**src/rtl/mem_ctrl_pkg.sv**
```systemverilog
// mem_ctrl_pkg: shared types and the I/O register map for mem_controller.
//   mc_state_t    : external-access FSM states (IDLE -> WAIT -> DONE -> IDLE)
//   ADDR_*        : addresses of the local memory-mapped I/O registers
package mem_ctrl_pkg;

    typedef enum logic [1:0] {
        IDLE = 2'd0,
        WAIT = 2'd1,
        DONE = 2'd2
    } mc_state_t;

    localparam logic [7:0] ADDR_GPIO_OUT = 8'hFC;
    localparam logic [7:0] ADDR_GPIO_IN  = 8'hFD;
    localparam logic [7:0] ADDR_STATUS   = 8'hFE;
    localparam logic [7:0] ADDR_RSVD     = 8'hFF;

endpackage

```
**src/rtl/mem_io_regs.sv**
```systemverilog
// mem_io_regs: local memory-mapped I/O registers of mem_controller.
//   GPIO_OUT (0xFC, RW), GPIO_IN (0xFD, RO through a 2-flop synchronizer),
//   STATUS (0xFE, bit0 = sticky bus error, write 1 to clear), 0xFF reserved.
// Ports:
//   clk, reset : clock, asynchronous active-high reset
//   addr       : register address (only meaningful when the access is I/O)
//   wdata      : store data
//   wr_en      : I/O write strobe, qualified by the controller (IDLE, I/O range)
//   err_set    : one-cycle pulse that sets the sticky bus error
//   gpio_in    : asynchronous input pins
//   gpio_out   : GPIO output register
//   rdata      : combinational read mux output
module mem_io_regs
    import mem_ctrl_pkg::*;
#(
    parameter int GPIO_W = 8
) (
    input  logic              clk,
    input  logic              reset,
    input  logic [7:0]        addr,
    input  logic [7:0]        wdata,
    input  logic              wr_en,
    input  logic              err_set,
    input  logic [GPIO_W-1:0] gpio_in,
    output logic [GPIO_W-1:0] gpio_out,
    output logic [7:0]        rdata
);

    logic [GPIO_W-1:0] gpio_sync1;
    logic [GPIO_W-1:0] gpio_sync2;
    logic              bus_error;

    // gpio_in is asynchronous; only the second flop is ever read.
    always_ff @(posedge clk or posedge reset) begin
        if (reset) begin
            gpio_sync1 <= '0;
            gpio_sync2 <= '0;
        end else begin
            gpio_sync1 <= gpio_in;
            gpio_sync2 <= gpio_sync1;
        end
    end

    always_ff @(posedge clk or posedge reset) begin
        if (reset) begin
            gpio_out <= '0;
        end else if (wr_en && addr == ADDR_GPIO_OUT) begin
            gpio_out <= GPIO_W'(wdata);
        end
    end

    // Set and clear never coincide: errors are raised in WAIT, I/O writes
    // only happen in IDLE. Set still takes priority to keep it sticky.
    always_ff @(posedge clk or posedge reset) begin
        if (reset) begin
            bus_error <= 1'b0;
        end else if (err_set) begin
            bus_error <= 1'b1;
        end else if (wr_en && addr == ADDR_STATUS && wdata[0]) begin
            bus_error <= 1'b0;
        end
    end

    always_comb begin
        rdata = 8'h00;
        case (addr)
            ADDR_GPIO_OUT: rdata = 8'(gpio_out);
            ADDR_GPIO_IN:  rdata = 8'(gpio_sync2);
            ADDR_STATUS:   rdata = {7'b0, bus_error};
            ADDR_RSVD:     rdata = 8'h00;
            default:       rdata = 8'h00;
        endcase
    end

endmodule

```
**src/rtl/mem_controller.sv**
```systemverilog
// mem_controller: routes CPU loads/stores either to local memory-mapped I/O
// (single cycle) or to an external byte-wide req/ack bus (multi-cycle, with
// Stall asserted so the CPU freezes while the access is outstanding).
// Optional feature macro: MEMCTRL_TIMEOUT_EN -- when defined, an external
// access that sees no bus_ack within TIMEOUT_CYCLES WAIT cycles is aborted,
// returns 8'hFF and sets the sticky STATUS bus-error bit.
// Ports:
//   clk, reset        : clock, asynchronous active-high reset
//   Address/WriteData : CPU access address and store data
//   MemWrite_Enable   : store strobe (wins if both strobes are high)
//   MemRead_Enable    : load strobe
//   ReadData          : load data to the write-back mux
//   Stall             : CPU must hold its state this cycle
//   bus_req/bus_we/bus_addr/bus_wdata : registered external bus request
//   bus_rdata/bus_ack : external read data and one-cycle completion pulse
//   gpio_in/gpio_out  : GPIO pins
module mem_controller
    import mem_ctrl_pkg::*;
#(
    parameter logic [7:0] IO_BASE        = 8'hFC,
    parameter int         TIMEOUT_CYCLES = 16,
    parameter int         GPIO_W         = 8
) (
    input  logic              clk,
    input  logic              reset,
    input  logic [7:0]        Address,
    input  logic [7:0]        WriteData,
    input  logic              MemWrite_Enable,
    input  logic              MemRead_Enable,
    output logic [7:0]        ReadData,
    output logic              Stall,
    output logic              bus_req,
    output logic              bus_we,
    output logic [7:0]        bus_addr,
    output logic [7:0]        bus_wdata,
    input  logic [7:0]        bus_rdata,
    input  logic              bus_ack,
    input  logic [GPIO_W-1:0] gpio_in,
    output logic [GPIO_W-1:0] gpio_out
);

    mc_state_t  state;
    logic [7:0] rd_latch;
    logic [7:0] io_rdata;
    logic       req;
    logic       is_io;
    logic       ext_req;
    logic       io_wr;
    logic       io_rd;
    logic       err_set;

    assign req     = MemRead_Enable | MemWrite_Enable;
    assign is_io   = (Address >= IO_BASE);
    assign ext_req = (state == IDLE) && req && !is_io;
    assign io_wr   = (state == IDLE) && MemWrite_Enable && is_io;
    assign io_rd   = (state == IDLE) && MemRead_Enable && !MemWrite_Enable && is_io;

    // Stall is combinational so the CPU freezes in the very cycle the
    // external access is first seen; DONE releases it for the retire edge.
    assign Stall = ext_req || (state == WAIT);

`ifdef MEMCTRL_TIMEOUT_EN
    localparam int CNT_W = (TIMEOUT_CYCLES > 2) ? $clog2(TIMEOUT_CYCLES) : 1;

    logic [CNT_W-1:0] to_cnt;

    // Expiry on the last WAIT cycle loses to a simultaneous ack.
    assign err_set = (state == WAIT) && !bus_ack && (to_cnt == '0);
`else
    assign err_set = 1'b0;
`endif

    always_ff @(posedge clk or posedge reset) begin
        if (reset) begin
            state     <= IDLE;
            bus_req   <= 1'b0;
            bus_we    <= 1'b0;
            bus_addr  <= 8'h00;
            bus_wdata <= 8'h00;
            rd_latch  <= 8'h00;
`ifdef MEMCTRL_TIMEOUT_EN
            to_cnt    <= '0;
`endif
        end else begin
            case (state)
                IDLE: begin
                    if (ext_req) begin
                        bus_addr  <= Address;
                        bus_wdata <= WriteData;
                        bus_we    <= MemWrite_Enable;
                        bus_req   <= 1'b1;
                        // Cleared so a completed write returns 0 in DONE.
                        rd_latch  <= 8'h00;
`ifdef MEMCTRL_TIMEOUT_EN
                        to_cnt    <= CNT_W'(TIMEOUT_CYCLES - 1);
`endif
                        state     <= WAIT;
                    end
                end
                WAIT: begin
                    if (bus_ack) begin
                        bus_req <= 1'b0;
                        if (!bus_we) begin
                            rd_latch <= bus_rdata;
                        end
                        state <= DONE;
                    end
`ifdef MEMCTRL_TIMEOUT_EN
                    else if (to_cnt == '0) begin
                        bus_req  <= 1'b0;
                        rd_latch <= 8'hFF;
                        state    <= DONE;
                    end else begin
                        to_cnt <= to_cnt - CNT_W'(1);
                    end
`endif
                end
                DONE: begin
                    // The strobe still present here belongs to the retiring
                    // instruction; never re-issue it.
                    state <= IDLE;
                end
                default: begin
                    state <= IDLE;
                end
            endcase
        end
    end

    always_comb begin
        ReadData = 8'h00;
        if (state == DONE) begin
            ReadData = rd_latch;
        end else if (io_rd) begin
            ReadData = io_rdata;
        end
    end

    mem_io_regs #(
        .GPIO_W(GPIO_W)
    ) u_io_regs (
        .clk     (clk),
        .reset   (reset),
        .addr    (Address),
        .wdata   (WriteData),
        .wr_en   (io_wr),
        .err_set (err_set),
        .gpio_in (gpio_in),
        .gpio_out(gpio_out),
        .rdata   (io_rdata)
    );

endmodule

```
**config.mk**
```make
export PLATFORM = ihp-sg13g2
export DESIGN_NAME = mem_controller
export DESIGN_NICKNAME = d
export VERILOG_FILES = /design/src/rtl/mem_ctrl_pkg.sv /design/src/rtl/mem_io_regs.sv /design/src/rtl/mem_controller.sv
export SDC_FILE = /design/constraint.sdc
export NUM_CORES = 1
export LEC_CHECK = 0
export BUFFER_PORTS_ARGS = -buffer_cell sg13g2_buf_2
export CAP_MARGIN = 20
export CORE_MARGIN = 24
export CORE_UTILIZATION = 51
export CTS_CLUSTER_SIZE = 4
export DETAILED_ROUTE_END_ITERATION = 12
export GPL_ROUTABILITY_DRIVEN = 0
export PLACE_DENSITY = 0.81
export SETUP_SLACK_MARGIN = 0.05
export SYNTH_ARGS = -nofsm -noshare
export SYNTH_HDL_FRONTEND = slang
export SYNTH_SLANG_ARGS = --single-unit
```
**constraint.sdc**
```tcl
create_clock -name clk -period 1.3 [get_ports clk]
set_input_delay 0.065 -clock clk [delete_from_list [all_inputs] [get_ports clk]]
set_output_delay 0.065 -clock clk [all_outputs]
set_load 0.02 [all_outputs]
```
== Word-level counts from Yosys, hierarchy flattened ==
Index checks and enable logic that the tools add are counted.

* Flip-flop bits (word level): 52
* Input port bits: 37
* Logic and storage cells: 48

* $lt $le $gt $ge: 1
* Equality and inequality tests: 7
* Mux-type cells: 13
* Bitwise logic cells: 1
* Reduce and logical (&&, ||, !) cells: 17

{| class="wikitable"
|+ Operators with widths
! cell !! number
|-
| 8-bit two-way mux || 5
|-
| 8-bit case mux with 2 select lines || 2
|-
| 8-bit == test, second input constant || 2
|-
| 8-bit greater-or-equal comparator, second input constant || 1
|-
| 1-bit logical AND || 8
|-
| 2-bit != test, second input constant || 3
|-
| 2-bit two-way mux || 2
|-
| 2-bit case mux with 2 select lines || 1
|-
| 2-bit AND reduction || 2
|-
| 4-bit AND reduction || 1
|-
| 3-bit AND reduction || 1
|-
| 2-bit by 1-bit == test with 1-bit output, second input constant || 1
|-
| 2-bit == test, second input constant || 1
|-
| 1-bit logical NOT || 2
|-
| 2-bit logical NOT || 1
|-
| 1-bit two-way mux || 2
|-
| 1-bit case mux with 2 select lines || 1
|-
| 2-bit nonzero test || 1
|-
| 1-bit logical OR || 1
|-
| 1-bit bitwise OR || 1
|}

== Depth between registers and ports, before layout ==
Gate-level depths: netlist of the first run.

* Depth in word-level cells: 6
* Depth in mapped cells: 6
* Depth with buffers taken out: 4

== By module ==
Synthesis of the first run repeated with hierarchy kept, for this count alone.

* Cell total of the unflattened synthesis: 190
* Area, all modules: 4,082.4 um2

{| class="wikitable"
|+ Modules (own cells, without submodules)
! module !! times used !! cells an instance !! area an instance (um2) !! sequential area each (um2)
|-
| mem_controller || 1 || 118 || 2,353.3 || 1,371.7
|-
| mem_io_regs || 1 || 72 || 1,729.1 || 1,224.7
|}

== Worst setup path before layout of the first run ==
No wires, ideal clock.

* Path kind: flip-flop to flip-flop
* Start: register state[0]
* End: register u_io_regs.gpio_out[6]
* Setup time: 0.122 ns
* Data arrival time: 0.916 ns
* Setup slack: 0.262 ns
* Stages on the path, launching flop included: 5
* Buffers on the path: 0
* Cell sequence: dfrbpq_1 > nor3_2 > nand3_1 > nor3_2 > mux2_1

* Longest elaborated chain between the ends: 4

{| class="wikitable"
|+ Ends and longest elaborated chain
! what !! RTL line !! text
|-
| from (decl) || mem_controller.sv:42 || <nowiki>mc_state_t state;</nowiki>
|-
| from (signal assigned) || mem_controller.sv:75 || <nowiki>state <= IDLE;</nowiki>
|-
| from (signal assigned) || mem_controller.sv:97 || <nowiki>state <= WAIT;</nowiki>
|-
| from (signal assigned) || mem_controller.sv:106 || <nowiki>state <= DONE;</nowiki>
|-
| 2-bit logical NOT || mem_controller.sv:55 || <nowiki>assign io_wr = (state == IDLE) && MemWrite_Enable && is_io;</nowiki>
|-
| 1-bit logical AND (2 in a row) || mem_controller.sv:55 ||
|-
| 1-bit logical AND || mem_io_regs.sv:47 || <nowiki>end else if (wr_en && addr == ADDR_GPIO_OUT) begin</nowiki>
|-
| to (signal assigned) || mem_io_regs.sv:48 || <nowiki>gpio_out <= GPIO_W'(wdata);</nowiki>
|-
| to (decl) || mem_io_regs.sv:25 || <nowiki>output logic [GPIO_W-1:0] gpio_out,</nowiki>
|}

Every way passes these cells.
A chain may end at the register's enable or synchronous reset.

== Worst setup path in the final report of the first run ==
* Start: register state[0]
* End: register bus_wdata[2]

* Longest elaborated chain between the ends: 4

{| class="wikitable"
|+ Ends and longest elaborated chain
! what !! RTL line !! text
|-
| 2-bit logical NOT (*) || mem_controller.sv:54, mem_controller.sv:85 ||
|-
| 1-bit logical AND (2 in a row) || mem_controller.sv:54 || <nowiki>assign ext_req = (state == IDLE) && req && !is_io;</nowiki>
|-
| 2-bit AND reduction (no line) (*) || n/a ||
|-
| to (signal assigned) || mem_controller.sv:89 || <nowiki>bus_wdata <= WriteData;</nowiki>
|-
| to (decl) || mem_controller.sv:35 || <nowiki>output logic [7:0] bus_wdata,</nowiki>
|}

Every way passes the cells marked *; elsewhere a longest branch is shown, timed or not.

==> results.rst, run 1 <==
.. list-table::
   :header-rows: 1

   * - Metric
     - Value
   * - Yosys synthesis warning count
     - 1
   * - Area of the die
     - 18,400 sq um
   * - Sink Count
     - 52
   * - Net Count, Synth
     - 216
   * - Clk buf depth
     - 2
   * - Instance count of the mapped netlist
     - 179
   * - Setup Skew
     - 0.00573 ns
   * - Total Nets Final
     - 322
   * - Core Area
     - 7260 sq um
   * - Area share of the largest cell type after synthesis
     - 0.652
   * - Average cell area after synthesis
     - 21.8 sq um
   * - Top library cells by usage in the layout, fill and taps aside
     - sg13g2_buf_2 (75), sg13g2_dfrbpq_1 (51), sg13g2_mux2_1 (24), sg13g2_buf_1 (19), sg13g2_inv_1 (18)
   * - Drc violations
     - 0
   * - Endpoint of the worst hold-timing path
     - bus_addr[6]
   * - Top cell type by total area after synthesis
     - sg13g2_dfrbpq_1
   * - Detail-routed via count per cell
     - 5.45
   * - Shortest period the worst path allows
     - 1.13 ns
   * - Final Instance Area
     - 4970 sq um
   * - Relative slew margins
     - 0.899
   * - Width of the die
     - 136 microns
   * - R2R cell count
     - 5
   * - Overall track demand over capacity in global routing
     - 0.0589
   * - Library cell used as clock root buffer
     - sg13g2_buf_4
   * - Outcome
     - complete, no violations
   * - Max-fanout violation count
     - 0
   * - Number of slew-limit violations in the final report
     - 0
   * - Cell area after synthesis
     - 3900 sq um
   * - Crit-path max FO
     - 8
   * - CTS tree
     - done
   * - Non-filler cells, final
     - 287
   * - Antenna cells
     - 0
   * - Nature of the critical path endpoint
     - flop
   * - Clock H-tree levels
     - 3
   * - Clock slew seen by the registers of the worst setup and hold paths
     - 0.05 ns
   * - Path type of the worst setup path
     - flop to flop
   * - Slowest cell delay on critical path
     - 0.26 ns
   * - Hold Vio Cnt, Final
     - 0
   * - Biggest area contributors in the synthesized netlist
     - sg13g2_dfrbpq_1 (65%), sg13g2_mux2_1 (11%), sg13g2_nor2b_1 (4.0%)
   * - Unrepaired setup endpoints after global routing
     - false
   * - Global route total overflow
     - 0
   * - Measured slew at the worst slew-check pin
     - 0.253 ns
   * - Count of unique library cells instantiated by Yosys
     - 20
   * - CP Cell Sequence
     - or2_1 -> a21oi_1 -> nand2_1 -> buf_8 -> mux2_1
   * - Std-Cell Rows
     - 22
   * - Number of search-and-repair iterations in the first detailed-routing pass
     - 4
   * - RR Startpoint
     - state[0]
   * - Standby leakage power
     - 179 nW
   * - Required time reported for the critical path endpoint
     - 1.41 ns
   * - Initial antenna violation count
     - 0
   * - Fraction of final layout cells with drive strength greater than 1
     - 0.321
   * - Number of tap cells inserted
     - 0
   * - Arr. time, crit path
     - 1.24 ns
   * - Worst min-delay path category
     - primary input to flop
   * - Setup Viol. Count Final
     - 0
   * - Starting density of the core
     - 0.537
   * - Pin count of the biggest net entering global routing
     - 9
   * - Number of register bits inferred by synthesis
     - 52
   * - Portion of the post-synthesis area used by sequential elements
     - 0.652
   * - Most instantiated flip-flop cell in the synthesis netlist
     - sg13g2_dfrbpq_1
   * - Reg-to-reg critical path endpoint
     - bus_wdata[2]
   * - Count of boundary I/O pins
     - 72
   * - Final setup TNS
     - 0 ns
   * - Placed Cells
     - 263
   * - Input/output buffers
     - 71
   * - Area added between synthesis and finish
     - 27.3%
   * - Global-route wire length before repair
     - 11.5 mm
   * - Number of global-route vias before repair
     - 1,723
   * - Number of max-cap violations
     - 0
   * - Final WL
     - 7.77 mm
   * - Final core occ
     - 0.684
   * - Number of fill cells
     - 330
   * - Pwr Density
     - 941 nW/um^2
   * - Wire length per cell after detailed routing
     - 27.1 microns
   * - Number of CTS-inserted buffers
     - 9
   * - Die height
     - 136 microns
   * - Standard cell area after detailed placement
     - 4660 sq um
   * - Worst Hold Depth
     - 2
   * - Crit share post-route
     - 0.867
   * - Vias
     - 1,563
   * - Kind of start point of the critical path
     - flop
   * - Most common library cell in the layout ignoring fill and taps
     - sg13g2_buf_2
   * - Worst Hold Margin
     - 0.0305 ns
   * - Worst-Skew Late Latency
     - 0.23 ns
   * - F_max
     - 887 MHz
   * - Critical hold path startpoint
     - Address[6]
   * - Violation count after the first detailed-routing iteration
     - 91
   * - R2r setup slk
     - 0.17 ns
   * - IR Drop Worst-Case VDD
     - 0.0119 V
   * - Detailed Place HPWL
     - 6.11 mm
   * - CP max stage cell
     - sg13g2_nand2_1
   * - Number of routed nets with antenna violations
     - 0
## timing repair
| item | 4_1_cts | 5_1_grt |
|---|---|---|
| endpoints found under the hold margin | 8 | 0 |
| pin swaps | 0 | 3 |
| setup buffers | 0 | 3 |
| endpoints found under the setup margin | 3 | 20 |
| resized for setup | 2 | 2 |
| hold buffers | 8 | 0 |
## cells in the mapped netlist, types with 3 or more instances
| cell type | instances |
|---|---|
| sg13g2_a21oi_1 | 10 |
| sg13g2_nor2_1 | 3 |
| sg13g2_o21ai_1 | 17 |
| sg13g2_buf_1 | 7 |
| sg13g2_a22oi_1 | 9 |
| sg13g2_nor2b_1 | 17 |
| sg13g2_dfrbpq_1 | 52 |
| sg13g2_nand2_1 | 11 |
| sg13g2_mux2_1 | 24 |
| sg13g2_inv_1 | 14 |
## logic make-up (layout without fill, tap and decap cells)
group / count (synthesis) / in the layout / share of synthesized area
compound gates: 38 / 38 / 0.0943
mux: 25 / 25 / 0.117
flops: 52 / 52 / 0.652
buf+inv: 23 / 131 / 0.0400
simple gates: 41 / 41 / 0.0967
## power by group
group / switching [W] / total, W / internal (W)
sequential: 0.000168 / 0.00292 / 0.00275
clock: 0.000324 / 0.000589 / 0.000264
combinational: 0.000595 / 0.00117 / 0.000573
total: 0.00109 / 0.00468 / 0.00359
## registers in the layout, indices dropped and copies added, names as in the netlist
| register | count |
|---|---|
| bus_addr | 8 |
| bus_wdata | 8 |
| rd_latch | 8 |
| u_io_regs.gpio_out | 8 |
| u_io_regs.gpio_sync1 | 8 |
| u_io_regs.gpio_sync2 | 8 |
| state | 2 |
| bus_req | 1 |
| bus_we | 1 |
## through the flow
stage	setup WS, ns	total power, W
after detailed placement	0.147	0.00409
final	0.173	0.00468
after floorplan	0.117	0.00363
after global routing	0.0631	0.00490
after CTS	0.0557	0.00470
after global placement	0.176	0.00406
## worst max path at each step
stage              from      endpoint  slack, ns  cells past startpoint
2_1_floorplan     reset   bus_addr[0]       0.12                      1
3_3_place_gp   state[0]  bus_wdata[5]       0.18                      5
4_1_cts        state[0]   ReadData[7]       0.06                      5
5_1_grt        state[1]   ReadData[7]       0.06                      6
6_report       state[0]  bus_wdata[2]       0.17                      5
3_5_place_dp   state[0]  bus_wdata[2]       0.15                      5
## area by class of cell
type                    instances  area [sq um]  share of cell area
clock inverters                 4          21.8             0.00438
inverters                      14          76.2              0.0153
clock buffers                   9           131              0.0263
flip-flops and latches         52          2550               0.513
repair buffers                104           987               0.199
multi-input cells             104          1200               0.242
## metal layers
layer	share of wire	wire, microns	vias to the layer above	GRT usage
Metal4	0.016	123	0	0
Metal2	0.54	4200	678	0.146
Metal5	0	0	-	0
Metal1	-	-	864	-
Metal3	0.44	3440	21	0.0954
## worst max-delay path, delay by kind of cell, from the launching register on
family	cells	cell delay, ns
buffers and inverters	1	0.16
and+or+nand+nor	2	0.37
DFF	1	0.21
AOI/OAI and AO/OA	1	0.12
muxes	1	0.14
(Power assumes the default switching activity.)
==> run 2, diff against run 1 <==
--- a/config.mk
+++ b/config.mk
@@ -12,7 +12,7 @@
 export CTS_CLUSTER_SIZE = 4
 export DETAILED_ROUTE_END_ITERATION = 12
 export GPL_ROUTABILITY_DRIVEN = 0
-export PLACE_DENSITY = 0.81
+export PLACE_DENSITY_LB_ADDON = 0.05
 export SETUP_SLACK_MARGIN = 0.05
 export SYNTH_ARGS = -nofsm -noshare
 export SYNTH_HDL_FRONTEND = slang
==> run 2 against run 1 <==
  * Register-to-register slack about the same
  * Die area unchanged
  * Final cell count decreased by 1.0%
  * Clock power increased by 1%
  * Combinational power about the same
  * Critical path type is now flop to output port
  * Largest cell class unchanged
  * Highest routed layer unchanged
==> results.rst, run 2 (synthesis gave the netlist of run 1 again) <==
.. list-table::
   :header-rows: 1

   * - Metric
     - Value
   * - Starting density of the core
     - 0.537
   * - RR Startpoint
     - state[1]
   * - Worst min-delay path category
     - primary input to flop
   * - Number of CTS-inserted buffers
     - 9
   * - Area used by sequential logic in the layout
     - 2550 sq um
   * - Number of slew-limit violations in the final report
     - 0
   * - Final WL
     - 8.17 mm
   * - Final core occ
     - 0.678
   * - Outcome
     - complete, no violations
   * - Core Area
     - 7260 sq um
   * - Area added between synthesis and finish
     - 26.1%
   * - Overall track demand over capacity in global routing
     - 0.0633
   * - Die height
     - 136 microns
   * - Top library cells by usage in the layout, fill and taps aside
     - sg13g2_buf_2 (75), sg13g2_dfrbpq_1 (51), sg13g2_mux2_1 (24), sg13g2_inv_1 (18), sg13g2_buf_1 (18)
   * - Vias
     - 1,610
   * - R2R cell count
     - 5
   * - Final setup TNS
     - 0 ns
   * - Max-fanout violation count
     - 0
   * - R2r setup slk
     - 0.16 ns
   * - Reg-to-reg critical path endpoint
     - bus_wdata[1]
   * - Final Instance Area
     - 4920 sq um
   * - Kind of start point of the critical path
     - flop
   * - Worst Hold Depth
     - 2
   * - Nature of the critical path endpoint
     - output port
   * - Relative slew margins
     - 0.901
   * - Count of buffer and inverter cells on the critical path
     - 2
   * - Worst-Skew Late Latency
     - 0.23 ns
   * - F_max
     - 857 MHz
   * - Path type of the worst setup path
     - flop to output port
   * - Critical hold path startpoint
     - WriteData[0]
   * - Input/output buffers
     - 71
   * - CP max stage cell
     - sg13g2_dfrbpq_2
   * - Multi-input combinational cell area
     - 1200 sq um
   * - Pin count of the biggest net entering global routing
     - 9
   * - Number of search-and-repair iterations in the first detailed-routing pass
     - 4
   * - Count of boundary I/O pins
     - 72
   * - Number of max-cap violations
     - 0
   * - Area of the die
     - 18,400 sq um
   * - Unrepaired setup endpoints after global routing
     - true
   * - Number of fill cells
     - 342
   * - Clock slew seen by the registers of the worst setup and hold paths
     - 0.05 ns
   * - Std-Cell Rows
     - 22
   * - Pwr Density
     - 949 nW/um^2
   * - Detailed Place HPWL
     - 6.61 mm
   * - Arr. time, crit path
     - 1.10 ns
   * - Standard cell area after detailed placement
     - 4620 sq um
   * - Number of global-route vias before repair
     - 1,775
   * - Slowest cell delay on critical path
     - 0.21 ns
   * - Endpoint of the worst hold-timing path
     - u_io_regs.gpio_out[0]
   * - Initial antenna violation count
     - 0
   * - Crit path max-delay family
     - simple AND/OR/NAND/NOR gates
   * - Hold Vio Cnt, Final
     - 0
   * - Setup Skew
     - 0.00483 ns
   * - Most common library cell in the layout ignoring fill and taps
     - sg13g2_buf_2
   * - Shortest period the worst path allows
     - 1.17 ns
   * - Total Nets Final
     - 319
   * - Crit share post-route
     - 0.898
   * - Sink Count
     - 52
   * - Crit-path most repeated cell
     - sg13g2_buf_2
   * - Global route total overflow
     - 0
   * - Clock H-tree levels
     - 3
   * - Antenna cells
     - 0
   * - Global-route wire length before repair
     - 12.4 mm
   * - Measured slew at the worst slew-check pin
     - 0.249 ns
   * - Width of the die
     - 136 microns
   * - Crit-path max FO
     - 7
   * - IR Drop Worst-Case VDD
     - 0.00750 V
   * - Clk buf depth
     - 2
   * - Wire length per cell after detailed routing
     - 28.8 microns
   * - Library cell used as clock root buffer
     - sg13g2_buf_4
   * - CP Cell Sequence
     - nor3_2 -> nand4_1 -> buf_2 -> o21ai_1 -> buf_2
   * - Violation count after the first detailed-routing iteration
     - 64
   * - Detail-routed via count per cell
     - 5.67
   * - Standby leakage power
     - 180 nW
   * - Fraction of final layout cells with drive strength greater than 1
     - 0.317
   * - Setup Viol. Count Final
     - 0
   * - Number of tap cells inserted
     - 0
   * - CTS tree
     - done
   * - Required time reported for the critical path endpoint
     - 1.24 ns
   * - Number of routed nets with antenna violations
     - 0
   * - Drc violations
     - 0
run 2: changes by cell type in the layout (fill, tap and decap cells not counted), sizes merged:
cell / change
buf: -3
run 2: cell type report:
cell class,instances,share of cell area
clock buffer,9,0.0265
sequential,52,0.518
timing repair buffer,101,0.191
clock inverter,4,0.00442
multi-input combinational,104,0.245
inverter,14,0.0155
run 2: repair_timing:
action / in CTS / in global routing
hold endpoints to repair: 8 / 0
endpoints found under the setup margin: 2 / 23
hold buffers: 8 / 0
resized for setup: 1 / 2
setup buffers: 0 / 2
run 2: worst max path at each step:
stage	from	to	cells past startpoint
after floorplan	reset	bus_addr[0]	1
after CTS	state[0]	ReadData[7]	5
after global placement	state[0]	bus_addr[5]	5
after global routing	state[1]	ReadData[7]	5
final	state[0]	ReadData[7]	5
after detailed placement	state[0]	bus_wdata[1]	5
run 2: per-layer routing:
layer / vias to the layer above / wire length, microns / global-route usage
Metal2: 718 / 4410 / 0.163
Metal5: - / 0 / 0
Metal3: 28 / 3520 / 0.0970
Metal4: 0 / 229 / 0.00102
Metal1: 864 / - / -
run 2: through the flow:
stage                     worst slack [ns]  hold slack, ns  instances  power, W
after floorplan                      0.117          0.0972        179   0.00363
after global placement               0.228           0.156        261   0.00402
after detailed placement             0.139           0.157        261   0.00408
after CTS                           0.0545          0.0204        282   0.00468
after global routing                0.0492         0.00794        284   0.00489
final                                0.133          0.0326        284   0.00467
run 2: power breakdown:
group / internal (W) / switching (W)
sequential: 0.00275 / 0.000184
combinational: 0.000533 / 0.000607
clock: 0.000265 / 0.000332
==> run 3, diff against run 2 <==
--- a/config.mk
+++ b/config.mk
@@ -8,7 +8,7 @@
 export BUFFER_PORTS_ARGS = -buffer_cell sg13g2_buf_2
 export CAP_MARGIN = 20
 export CORE_MARGIN = 24
-export CORE_UTILIZATION = 51
+export CORE_UTILIZATION = 52
 export CTS_CLUSTER_SIZE = 4
 export DETAILED_ROUTE_END_ITERATION = 12
 export GPL_ROUTABILITY_DRIVEN = 0
@@ -16,4 +16,5 @@
 export SETUP_SLACK_MARGIN = 0.05
 export SYNTH_ARGS = -nofsm -noshare
 export SYNTH_HDL_FRONTEND = slang
+export SYNTH_HIERARCHICAL = 1
 export SYNTH_SLANG_ARGS = --single-unit
==> run 3 against run 2 <==
  * Area after synthesis grew 4.6%
  * Sequential share of layout area shrank 1.5 points
  * Fmax increased by 3.3%
  * Final cell count is 5.6% higher
  * Clock skew down 0.00084 ns
  * Sequential power decreased by 2%
  * Via count fell by 1.1%
  * Die area increased by 1.6%
  * Synthesized cell count up 6.1%
  * Critical path type is now flop to flop
  * Critical endpoint is now bus_wdata[7]
  * Largest cell class unchanged
==> results.rst, run 3 <==
.. list-table::
   :header-rows: 1

   * - Metric
     - Value
   * - IR Drop Worst-Case VDD
     - 0.0103 V
   * - Crit share post-route
     - 0.869
   * - Relative slew margins
     - 0.889
   * - Area of the die
     - 18,700 sq um
   * - Vias
     - 1,592
   * - CTS tree
     - done
   * - Outcome
     - complete, no violations
   * - Post-placement setup slack
     - 0.0981 ns
   * - Worst min-delay path category
     - primary input to flop
   * - Clock slew seen by the registers of the worst setup and hold paths
     - 0.05 ns
   * - Max-fanout violation count
     - 0
   * - Violation count after the first detailed-routing iteration
     - 70
   * - Final setup TNS
     - 0 ns
   * - Arr. time, crit path
     - 1.24 ns
   * - Global route total overflow
     - 0
   * - Clock H-tree levels
     - 3
   * - Hold Vio Cnt, Final
     - 0
   * - Antenna cells
     - 0
   * - Area share of the largest cell type after synthesis
     - 0.636
   * - Nature of the critical path endpoint
     - flop
   * - Count of boundary I/O pins
     - 72
   * - Die height
     - 137 microns
   * - Area added between synthesis and finish
     - 26.6%
   * - Initial antenna violation count
     - 0
   * - Fraction of final layout cells with drive strength greater than 1
     - 0.287
   * - Most instantiated flip-flop cell in the synthesis netlist
     - sg13g2_dfrbpq_1
   * - Sink Count
     - 53
   * - Most instantiated cells after synthesis
     - sg13g2_dfrbpq_1 (53), sg13g2_mux2_1 (23), sg13g2_nand2_1 (23)
   * - Pwr Density
     - 876 nW/um^2
   * - Global-route wire length before repair
     - 11.9 mm
   * - Overall track demand over capacity in global routing
     - 0.0601
   * - Number of tap cells inserted
     - 0
   * - Most common library cell in the layout ignoring fill and taps
     - sg13g2_buf_2
   * - Number of global-route vias before repair
     - 1,763
   * - Post-CTS setup buffer count
     - 0
   * - Worst Setup Slack, final
     - 0.170 ns
   * - Count of unique library cells instantiated by Yosys
     - 26
   * - Instance count of the mapped netlist
     - 190
   * - Yosys synthesis warning count
     - 4
   * - Top library cells by usage in the layout, fill and taps aside
     - sg13g2_buf_2 (73), sg13g2_dfrbpq_1 (53), sg13g2_nand2_1 (23), sg13g2_mux2_1 (23), sg13g2_dlygate4sd3_1 (17)
   * - Unrepaired setup endpoints after global routing
     - false
   * - Number of routed nets with antenna violations
     - 0
   * - Net Count, Synth
     - 227
   * - Kind of start point of the critical path
     - flop
   * - Total Nets Final
     - 336
   * - Clk buf depth
     - 2
   * - Library cell used as clock root buffer
     - sg13g2_buf_4
   * - Top cell type by total area after synthesis
     - sg13g2_dfrbpq_1
   * - Number of register bits inferred by synthesis
     - 53
   * - Pin count of the biggest net entering global routing
     - 9
   * - Number of fill cells
     - 335
   * - Number of slew-limit violations in the final report
     - 0
   * - Final WL
     - 7.75 mm
   * - Cell area after synthesis
     - 4080 sq um
   * - Worst-Skew Late Latency
     - 0.23 ns
   * - Most common cell in the netlist
     - sg13g2_dfrbpq_1
   * - Required time reported for the critical path endpoint
     - 1.41 ns
   * - Number of CTS-inserted buffers
     - 9
   * - Number of max-cap violations
     - 0
   * - Wire length per cell after detailed routing
     - 25.8 microns
   * - Setup Viol. Count Final
     - 0
   * - Detail-routed via count per cell
     - 5.31
   * - Std-Cell Rows
     - 22
   * - Path type of the worst setup path
     - flop to flop
   * - Core Area
     - 7340 sq um
   * - Biggest area contributors in the synthesized netlist
     - sg13g2_dfrbpq_1 (64%), sg13g2_mux2_1 (10%), sg13g2_nand2_1 (4.1%)
   * - Detailed Place HPWL
     - 6.34 mm
   * - F_max
     - 885 MHz
   * - Average cell area after synthesis
     - 21.5 sq um
   * - Crit-path max FO
     - 8
   * - Standby leakage power
     - 171 nW
   * - Drc violations
     - 0
   * - Portion of the post-synthesis area used by sequential elements
     - 0.636
   * - Number of search-and-repair iterations in the first detailed-routing pass
     - 4
   * - Setup Skew
     - 0.00399 ns
   * - Shortest period the worst path allows
     - 1.13 ns
   * - Measured slew at the worst slew-check pin
     - 0.278 ns
   * - Input/output buffers
     - 71
   * - Starting density of the core
     - 0.556
   * - Width of the die
     - 137 microns
run 3: logic make-up (layout without fill, tap and decap cells):
| kind of cell | after synthesis | in the layout | synth area share |
|---|---|---|---|
| multiplexers | 23 | 23 | 0.102 |
| AND/OR/NAND/NOR | 68 | 68 | 0.144 |
| buffers and inverters | 13 | 123 | 0.0351 |
| other | 1 | 1 | 0.00178 |
| AO/OA/AOI/OAI | 32 | 32 | 0.0804 |
| flip-flops | 53 | 53 | 0.636 |
run 3: area by class of cell:
class                           count  area, sq um  area share
Clock inverter                      3         16.3     0.00316
Tie cell                            1         7.26     0.00140
Timing Repair Buffer              104         1040       0.201
Clock buffer                        9          131      0.0253
Multi-Input combinational cell    123         1340       0.259
Sequential cell                    53         2600       0.502
Inverter                            7         38.1     0.00737
run 3: where the power goes:
group / internal, W / switching, W
logic: 0.000506 / 0.000555
clock network: 0.000262 / 0.000323
registers: 0.00275 / 0.000128
run 3: worst max-delay path: stages (launching register included):
cell and delay (ns):
sg13g2_dfrbpq_1 0.21, sg13g2_nor2_2 0.09, sg13g2_nor2b_1 0.12, sg13g2_and2_1 0.21, sg13g2_buf_2 0.20, sg13g2_mux2_1 0.19
run 3: what timing repair did:
action,4_1_cts,5_1_grt
gates resized for setup,0,1
hold buffers,17,0
setup endpoints to repair,0,24
endpoints found under the hold margin,17,0
run 3: metrics by stage:
stage | total power, W | utilization | cells | instance area [sq um] | hold slack [ns]
after floorplan | 0.00361 | - | 190 | 4080 | 0.0972
after global placement | 0.00393 | 0.646 | 271 | 4740 | 0.156
after detailed placement | 0.00396 | 0.646 | 271 | 4740 | 0.156
after CTS | 0.00456 | 0.703 | 300 | 5170 | 0.0126
after global routing | 0.00474 | 0.704 | 300 | 5170 | 0.00450
final | 0.00453 | 0.704 | 300 | 5170 | 0.0246
run 3: worst paths after layout:
| kind | startpoint | to | slack [ns] | cells after the start |
|---|---|---|---|---|
| setup / recovery | state[0] | bus_wdata[7] | 0.17 | 5 |
| hold / removal | Address[2] | bus_addr[2] | 0.02 | 3 |
| setup reg to reg | state[0] | bus_wdata[7] | 0.17 | 5 |
| hold reg to reg | u_io_regs/gpio_sync1[3] | u_io_regs/gpio_sync2[3] | 0.19 | 0 |
| max in group asynchronous | reset | bus_wdata[7] | 0.77 | 3 |
| min in group asynchronous | reset | u_io_regs/gpio_sync1[5] | 0.15 | 2 |
run 3: metal layers:
metal,track usage,up-vias,routed length [microns]
Metal2,0.143,685,3950
Metal5,0,-,0
Metal3,0.102,7,3770
Metal1,-,900,-
Metal4,0,0,35
